## src/rtl/fu_completion_unit.sv

```systemverilog
// Completion side of the reservation station: tracks each functional-unit slot through its
// class latency, then retires slots with one CDB broadcast per cycle plus free pulses.
module fu_completion_unit #(
  parameter int NUM_ALU    = 2,
  parameter int NUM_MULT   = 2,
  parameter int NUM_LOAD   = 1,
  parameter int NUM_STORE  = 1,
  parameter int NUM_BRANCH = 1,
  parameter int ALU_LAT    = 1,
  parameter int MULT_LAT   = 4,
  parameter int LOAD_LAT   = 2,
  parameter int STORE_LAT  = 1,
  parameter int BRANCH_LAT = 1,
  parameter int TAG_W      = 6,
  parameter int FU_IDX_W   = 2,
  localparam int N         = NUM_ALU + NUM_MULT + NUM_LOAD + NUM_STORE + NUM_BRANCH,
  localparam int INF_W     = $clog2(N + 1)
) (
  input  logic                  clock,
  input  logic                  reset,
  input  logic                  i_issue_valid,
  input  logic [2:0]            i_issue_funit,
  input  logic [FU_IDX_W-1:0]   i_issue_fu_index,
  input  logic [TAG_W-1:0]      i_issue_tag,
  input  logic                  i_issue_has_dest,
  input  logic                  i_flush,
  output logic                  o_cdb_valid,
  output logic [TAG_W-1:0]      o_cdb_tag,
  output logic [NUM_ALU-1:0]    o_free_alu,
  output logic [NUM_MULT-1:0]   o_free_mult,
  output logic [NUM_LOAD-1:0]   o_free_load,
  output logic [NUM_STORE-1:0]  o_free_store,
  output logic [NUM_BRANCH-1:0] o_free_branch,
  output logic [INF_W-1:0]      o_inflight,
  output logic                  o_protocol_err
);

  localparam int OFF_MULT   = NUM_ALU;
  localparam int OFF_LOAD   = OFF_MULT + NUM_MULT;
  localparam int OFF_STORE  = OFF_LOAD + NUM_LOAD;
  localparam int OFF_BRANCH = OFF_STORE + NUM_STORE;
  localparam int MAX_LAT_A  = (ALU_LAT > MULT_LAT) ? ALU_LAT : MULT_LAT;
  localparam int MAX_LAT_B  = (LOAD_LAT > STORE_LAT) ? LOAD_LAT : STORE_LAT;
  localparam int MAX_LAT_C  = (MAX_LAT_A > MAX_LAT_B) ? MAX_LAT_A : MAX_LAT_B;
  localparam int MAX_LAT    = (MAX_LAT_C > BRANCH_LAT) ? MAX_LAT_C : BRANCH_LAT;
  localparam int CNT_W      = (MAX_LAT > 1) ? $clog2(MAX_LAT) : 1;
  localparam int SLOT_W     = (N > 1) ? $clog2(N) : 1;

  localparam logic [2:0] FU_ALU    = 3'd0;
  localparam logic [2:0] FU_MULT   = 3'd1;
  localparam logic [2:0] FU_LOAD   = 3'd2;
  localparam logic [2:0] FU_STORE  = 3'd3;
  localparam logic [2:0] FU_BRANCH = 3'd4;

  logic [N-1:0]      r_busy;
  logic [N-1:0]      r_has_dest;
  logic [CNT_W-1:0]  r_cnt [N];
  logic [TAG_W-1:0]  r_tag [N];
  logic [SLOT_W-1:0] r_rr_ptr;
  logic [N-1:0]      r_free;

  logic [N-1:0]      w_pend;
  logic [N-1:0]      w_pend_dest;
  logic [N-1:0]      w_grant;
  logic [N-1:0]      w_retire;
  logic [N-1:0]      w_issue_onehot;
  logic [N-1:0]      w_busy_next;
  logic              w_grant_any;
  logic [SLOT_W-1:0] w_grant_idx;
  int                w_base;
  int                w_count;
  logic [CNT_W-1:0]  w_lat_m1;
  logic              w_idx_ok;
  logic [SLOT_W-1:0] w_slot;
  logic              w_issue_ok;
  logic              w_issue_err;

  function automatic logic [INF_W-1:0] popcnt(input logic [N-1:0] v);
    logic [INF_W-1:0] s;
    s = '0;
    for (int i = 0; i < N; i++) s = s + INF_W'(v[i]);
    return s;
  endfunction

  always_comb begin
    for (int i = 0; i < N; i++) w_pend[i] = r_busy[i] && (r_cnt[i] == '0);
  end

  assign w_pend_dest = w_pend & r_has_dest;

  // Rotating priority: first pending-with-dest slot at or after r_rr_ptr wins.
  always_comb begin
    w_grant     = '0;
    w_grant_any = 1'b0;
    w_grant_idx = '0;
    for (int k = 0; k < N; k++) begin
      int j;
      j = int'(r_rr_ptr) + k;
      if (j >= N) j = j - N;
      if (!w_grant_any && w_pend_dest[j]) begin
        w_grant_any = 1'b1;
        w_grant_idx = SLOT_W'(j);
        w_grant[j]  = 1'b1;
      end
    end
  end

  assign w_retire = (w_pend & ~r_has_dest) | w_grant;

  always_comb begin
    w_base   = 0;
    w_count  = 0;
    w_lat_m1 = '0;
    case (i_issue_funit)
      FU_ALU:    begin w_base = 0;          w_count = NUM_ALU;    w_lat_m1 = CNT_W'(ALU_LAT - 1);    end
      FU_MULT:   begin w_base = OFF_MULT;   w_count = NUM_MULT;   w_lat_m1 = CNT_W'(MULT_LAT - 1);   end
      FU_LOAD:   begin w_base = OFF_LOAD;   w_count = NUM_LOAD;   w_lat_m1 = CNT_W'(LOAD_LAT - 1);   end
      FU_STORE:  begin w_base = OFF_STORE;  w_count = NUM_STORE;  w_lat_m1 = CNT_W'(STORE_LAT - 1);  end
      FU_BRANCH: begin w_base = OFF_BRANCH; w_count = NUM_BRANCH; w_lat_m1 = CNT_W'(BRANCH_LAT - 1); end
      default:   begin w_base = 0;          w_count = 0;          w_lat_m1 = '0;                     end
    endcase
    w_idx_ok = int'(i_issue_fu_index) < w_count;
    w_slot   = w_idx_ok ? SLOT_W'(w_base + int'(i_issue_fu_index)) : '0;
    // A slot retiring on this edge is still busy, so re-issuing to it is an error.
    w_issue_ok  = i_issue_valid && w_idx_ok && !r_busy[w_slot];
    w_issue_err = i_issue_valid && !w_issue_ok;
    w_issue_onehot = '0;
    if (w_issue_ok) w_issue_onehot[w_slot] = 1'b1;
    w_busy_next = (r_busy & ~w_retire) | w_issue_onehot;
  end

  always_ff @(posedge clock) begin
    if (reset) begin
      r_busy         <= '0;
      r_has_dest     <= '0;
      r_rr_ptr       <= '0;
      r_free         <= '0;
      o_cdb_valid    <= 1'b0;
      o_cdb_tag      <= '0;
      o_inflight     <= '0;
      o_protocol_err <= 1'b0;
      for (int i = 0; i < N; i++) begin
        r_cnt[i] <= '0;
        r_tag[i] <= '0;
      end
    end else if (i_flush) begin
      r_busy      <= '0;
      r_free      <= '0;
      o_cdb_valid <= 1'b0;
      o_cdb_tag   <= '0;
      o_inflight  <= '0;
    end else begin
      for (int i = 0; i < N; i++) begin
        if (r_busy[i] && r_cnt[i] != '0) r_cnt[i] <= r_cnt[i] - CNT_W'(1);
      end
      if (w_issue_ok) begin
        r_cnt[w_slot]      <= w_lat_m1;
        r_tag[w_slot]      <= i_issue_tag;
        r_has_dest[w_slot] <= i_issue_has_dest;
      end
      r_busy      <= w_busy_next;
      r_free      <= w_retire;
      o_cdb_valid <= w_grant_any;
      o_cdb_tag   <= w_grant_any ? r_tag[w_grant_idx] : '0;
      o_inflight  <= popcnt(w_busy_next);
      if (w_grant_any)
        r_rr_ptr <= (w_grant_idx == SLOT_W'(N - 1)) ? '0 : w_grant_idx + SLOT_W'(1);
      if (w_issue_err) o_protocol_err <= 1'b1;
    end
  end

  assign o_free_alu    = r_free[OFF_MULT-1:0];
  assign o_free_mult   = r_free[OFF_LOAD-1:OFF_MULT];
  assign o_free_load   = r_free[OFF_STORE-1:OFF_LOAD];
  assign o_free_store  = r_free[OFF_BRANCH-1:OFF_STORE];
  assign o_free_branch = r_free[N-1:OFF_BRANCH];

endmodule

```

## config.mk

```make
export PLATFORM = ihp-sg13g2
export DESIGN_NAME = fu_completion_unit
export DESIGN_NICKNAME = d
export VERILOG_FILES = /design/src/rtl/fu_completion_unit.sv
export SDC_FILE = /design/constraint.sdc
export NUM_CORES = 1
export LEC_CHECK = 0
export BUFFER_PORTS_ARGS = -buffer_cell sg13g2_buf_2
export CAP_MARGIN = 30
export CORE_MARGIN = 20
export CORE_UTILIZATION = 65
export CTS_CLUSTER_SIZE = 4
export DETAILED_ROUTE_END_ITERATION = 10
export MAX_ROUTING_LAYER = Metal4
export PLACE_DENSITY = 0.82
export SLEW_MARGIN = 20
export SYNTH_ARGS = -nofsm -noshare
export SYNTH_HDL_FRONTEND = slang
export SYNTH_SLANG_ARGS = --single-unit
```

## constraint.sdc

```tcl
create_clock -name clock -period 6.3 [get_ports clock]
set_input_delay 0.315 -clock clock [delete_from_list [all_inputs] [get_ports clock]]
set_output_delay 0.315 -clock clock [all_outputs]
set_load 0.005 [all_outputs]
```

## Yosys cells after proc, flatten, opt, wreduce, memory -nomap -nowiden

Memory sizes are Yosys's and may differ from the RTL's. A register that Yosys moved wholly into a read port is not among the register bits.
Index checks and enable logic that the tools add are counted.

- Register bits: 29
- RAM bits: 56
- Bits of input ports: 16
- Output and inout bits: 18
- Memories kept: 2

Memories:

| name | words | bits a word | rd ports | clocked after memory_dff | write ports | line | RTL |
|---|---|---|---|---|---|---|---|
| r_tag | 7 | 6 | 1 | 1 | 7 | 58 | `logic [TAG_W-1:0] r_tag [N];` |
| r_cnt | 7 | 2 | 7 | 0 | 8 | 57 | `logic [CNT_W-1:0] r_cnt [N];` |

- Add/subtract/negate cells: 28
- Magnitude comparators: 24
- Equal/unequal tests: 5
- Multiplexer cells: 118
- Bitwise operators: 22
- Reduce and logical (&&, ||, !) cells: 62

Operators by type and width:

| operator | count |
|---|---|
| $ge 32x1->1 const B | 7 |
| $lt 32x5->1 const B | 7 |
| $mux 32 | 7 |
| $mux 1 | 65 |
| $mux 7 | 8 |
| $or 7x7->7 | 8 |
| $lt 3x32->1 | 1 |
| $logic_and 1x1->1 | 31 |
| $mux 3 | 10 |
| $sub 4x3->5 const B | 6 |
| $bmux 1 s3 | 8 |
| $demux 1 s3 | 8 |
| $ge 4x3->1 const B | 6 |
| $and 7x7->7 | 3 |
| $logic_not 2->1 | 7 |
| $mux 2 | 7 |
| $not 7->7 | 2 |
| $reduce_bool 2->1 | 7 |
| $sub 2x1->2 const B | 7 |
| $add 3x1->3 | 4 |
| $add 3x3->4 const B | 3 |
| $pmux 3 s4 | 1 |
| $add 3x2->4 const B | 2 |
| $logic_not 1->1 | 8 |
| 22 further kinds | 36 |

## Depth between registers and ports, before layout

An unclocked memory read counts as a cell.

- Depth in word-level cells: 36
- Gate-level depth with buffers: 18

## Worst setup path before layout

Ideal clock, no wire load.

- Path kind: register -> register
- Start point: register r_rr_ptr[0]
- End point: register o_cdb_tag[4] (read register of r_tag)
- Library setup time: 0.117 ns
- Data arrival time: 2.137 ns
- Setup slack: 4.047 ns
- Cell stages (with the launch flop): 17
- Path buffers: 5
- Period minus slack after synthesis: 2.253 ns
- Cells stage by stage: dfrbpq_1 > buf_8 > buf_8 > nor3_2 > a221oi_1 > and2_1 > a221oi_1 > buf_4 > buf_8 > nand3_1 > mux2_1 > a221oi_1 > nand2b_1 > buf_2 > mux2_1 > mux4_1 > and2_1

- Longest elaborated chain between the ends: 26

Ends and longest elaborated chain:

| what | line | RTL |
|---|---|---|
| start, declared | 59 | `logic [SLOT_W-1:0] r_rr_ptr;` |
| start signal, assigned | 167 | `r_rr_ptr <= (w_grant_idx == SLOT_W'(N - 1)) ? '0 : w_grant_idx + SLOT_W'(1);` |
| parallel branches: the longest is 26 deep, another holds $sub 4x3->5 | n/a |  |
| end, declared | 28 | `output logic [TAG_W-1:0] o_cdb_tag,` |

Several ways; the timed one is not identified. The select of a mux whose other input is x is not followed.
A chain may end at the register's enable or synchronous reset.

## Worst setup path in the final report

- Start point: register r_rr_ptr[2]
- End point: register o_cdb_tag[1] (read register of r_tag)

Same word-level chain as after synthesis.

==> run metrics <==
post-CTS setup buffer count=0; drt initial violations=approximately 800; crit path DAT=roughly 4.1 ns; largest net degree at the start of global routing=17; Setup TNS Final=0 ns; pwr/cell area=~150 mW/mm²; FP Rows=34; CP max stage delay=roughly 0.43 ns; crit-path leading delay family=compound AO/OA/AOI/OAI gates; Ports=34; largest family of logic cells by synthesized area=simple AND/OR/NAND/NOR gates; startpoint class of the critical path=flop; mux cell area share after synthesis=0.0489; # setup viols final=0; antenna viol nets, final=0; leading register cell type out of synthesis=dfrbpq_1; largest area contributor in the netlist=dfrbpq_1; Avg Inst Size Synth=about 14 µm²; vias in the first global route=between 6,000 and 7,000; synth warn=2; number of max-cap violations=0; fill count=between 800 and 900; area delta synth->final=8.03%; RSZ-0062 raised after global routing=false; Final nets=roughly 950; cell leakage power=~340 nW; failing checks=max-fanout violations; Initial Util=0.677; floorplan core area=roughly 0.017 mm²; Compound-Gate Fraction of Synth Area=0.192; Crit path top cell by count=buf_1; clk_skew=0.00488 ns; diode count=0; min Tclk post-route=just under 4 ns; Port Buffer Count=33; first-pass iteration count of the detailed router=5; Remaining DRCs=0; dpl ws=between 2 and 3 ns; share of layout cells above drive strength 1=0.0896; worst path bufs/invs=5; hold_ws=about 0.14 ns; Routability Congestion=between 0.8 and 0.9; DR vias=6,772; Die X=between 150 and 200 µm; die height=174 µm; register area share after synthesis=0.384; top post-synthesis cells by area=dfrbpq_1 38%, o21ai_1 8.0%, nand2_1 5.9%; register bit total from synthesis=91; Die ar.=0.0302 mm²; hold buffer count at CTS=0; # Taps=0; Final WS setup=2.40 ns; Worst-path clk slew=about 0.040 ns; Sequential Area=~0.0045 mm²; Multi-input gate area=between 0.006 and 0.007 mm²; CTS Sinks=91; Post-Syn Instances=just over 800; WS Path Type=reg -> reg; post-cts resize count=0; initial antenna violation count=0; DR WL/cell=around 30 µm; max-fanout violation count=1; total gr overflow=0; Cell Area, Synth=0.0116 mm²; Tot Pwr=approximately 1.9 mW; Critical-path top delay cell=a221oi_1; Crit. End Element=flop; Peak VDD IR=~0.0022 V; Post-DP HPWL=between 20 and 25 mm; CTS tree=done; simple-gate share of the synthesized area=0.290; final core utilization=0.731; hold crit path type=in -> reg; GRT Total Usage=0.173; Vias/cell=between 7 and 8; Final Hold Viols=0; Clk Tree Root Cell=buf_4; post-synthesis xor/xnor area fraction=0.00625; Slew headroom=0.780; flop2flop setup slack=2.40 ns; deepest clock path buffer count=2; Final period util=0.619; crit path cell chain=buf_1 > buf_1 > buf_1 > nand3_1 > a22oi_1 > a221oi_1 > o21ai_1 > a221oi_1 > nand2_1 > mux2_1 > a221oi_1 > nand2b_1 > buf_1 > buf_1 > mux2_1 > mux4_1 > and2_1; CTS Buf Count=17; first-pass GRT wire length=around 44 mm; Req. time, crit path=approximately 6.5 ns; H-tree Lvls=4; max-slew violations=0; Skew-Pair Late Insertion Delay=0.33 ns; outcome=complete, but fails checks; worst-margin pin slew=0.551 ns; fmax=about 0.26 GHz; number of library cell types mapped by synthesis=between 40 and 50; post-synth top area share=0.384; Crit Path Max Fanout=8; final WL=approximately 28 mm
[power breakdown]
part | internal (mW) | switching [mW] | total [mW]
clock | 0.194 | 0.145 | 0.339
combinational | 0.281 | 0.465 | 0.746
sequential | 0.803 | 0.00584 | 0.809
total | 1.28 | 0.616 | 1.89
[metal layers]
metal | vias to the layer above | GRT usage | wire [µm]
Metal1 | 3081 | - | -
Metal2 | 3101 | 0.325 | 13100
Metal3 | 590 | 0.182 | 11600
Metal4 | 0 | 0.0104 | 3490
Metal5 | - | - | 0
[worst paths after layout]
| check | start | to | cells past startpoint |
|---|---|---|---|
| setup reg to reg | r_rr_ptr[2] | o_cdb_tag[1] | 17 |
| hold / removal | reset | o_protocol_err | 2 |
| setup / recovery | r_rr_ptr[2] | o_cdb_tag[1] | 17 |
| hold reg to reg | o_protocol_err | o_protocol_err | 2 |
[state kept, by name, summed over array words and instances (netlist names)]
signal	count
o_inflight	3
r_free	7
o_cdb_valid	1
o_cdb_tag	6
r_cnt	14
r_tag	42
r_rr_ptr	3
r_has_dest	7
r_busy	7
o_protocol_err	1
[cell usage after synthesis (all sizes together), types with 3 or more instances]
cell type and number:
dfrbpq 91, a221oi 31, nand3b 6, and3 8, mux2 25, nand2b 29, buf 65, nor2b 22
a21oi 53, and2 30, nor4 5, xnor2 5, a22oi 21, nand3 38, o21ai 102, a21o 10
or2 11, nand2 96, nor2 89, inv 23, nand4 17, mux4 3, nor3 24
[worst register-to-register path, stage by stage (launching register included)]
cell and delay (ns):
dfrbpq_1 0.24, buf_1 0.19, buf_1 0.20, buf_1 0.19
nand3_1 0.18, a22oi_1 0.14, a221oi_1 0.29, o21ai_1 0.29
a221oi_1 0.43, nand2_1 0.17, mux2_1 0.14, a221oi_1 0.13
nand2b_1 0.21, buf_1 0.23, buf_1 0.25, mux2_1 0.22
mux4_1 0.21, and2_1 0.09
[placed cells by master, fill, tap and decap left out, types with 18 or more instances in the layout]
master    count
dfrbpq_1     91
nor2b_1      18
o21ai_1     102
nor2_1       81
a22oi_1      21
a21oi_1      50
buf_2        33
buf_1        48
nand2_1      94
and2_1       30
nand2b_1     22
tiehi        91
nor3_1       21
mux2_1       25
a221oi_1     31
nand3_1      38
inv_1        27
[cell type report]
cell class / instances / area share
Multi-Input combinational cell: 630 / 0.497
Sequential cell: 91 / 0.355
Tie cell: 91 / 0.0526
Timing Repair Buffer: 81 / 0.0516
Clock buffer: 17 / 0.0312
Inverter: 23 / 0.0101
Clock inverter: 5 / 0.00217
[stage by stage]
stage                     instance area, µm²  instances
after global placement                 12100        916
after floorplan                        12300        900
after global routing                   12500        938
after CTS                              12500        938
final                                  12500        938
after detailed placement               12100        916
[kinds of logic after synthesis]
family,count (synthesis)
XOR/XNOR,5
AO/OA/AOI/OAI,217
flip-flops,91
multiplexers,28
buffers and inverters,88
AND/OR/NAND/NOR,380
other,1
Note: power is estimated with default switching activity, not from simulation.
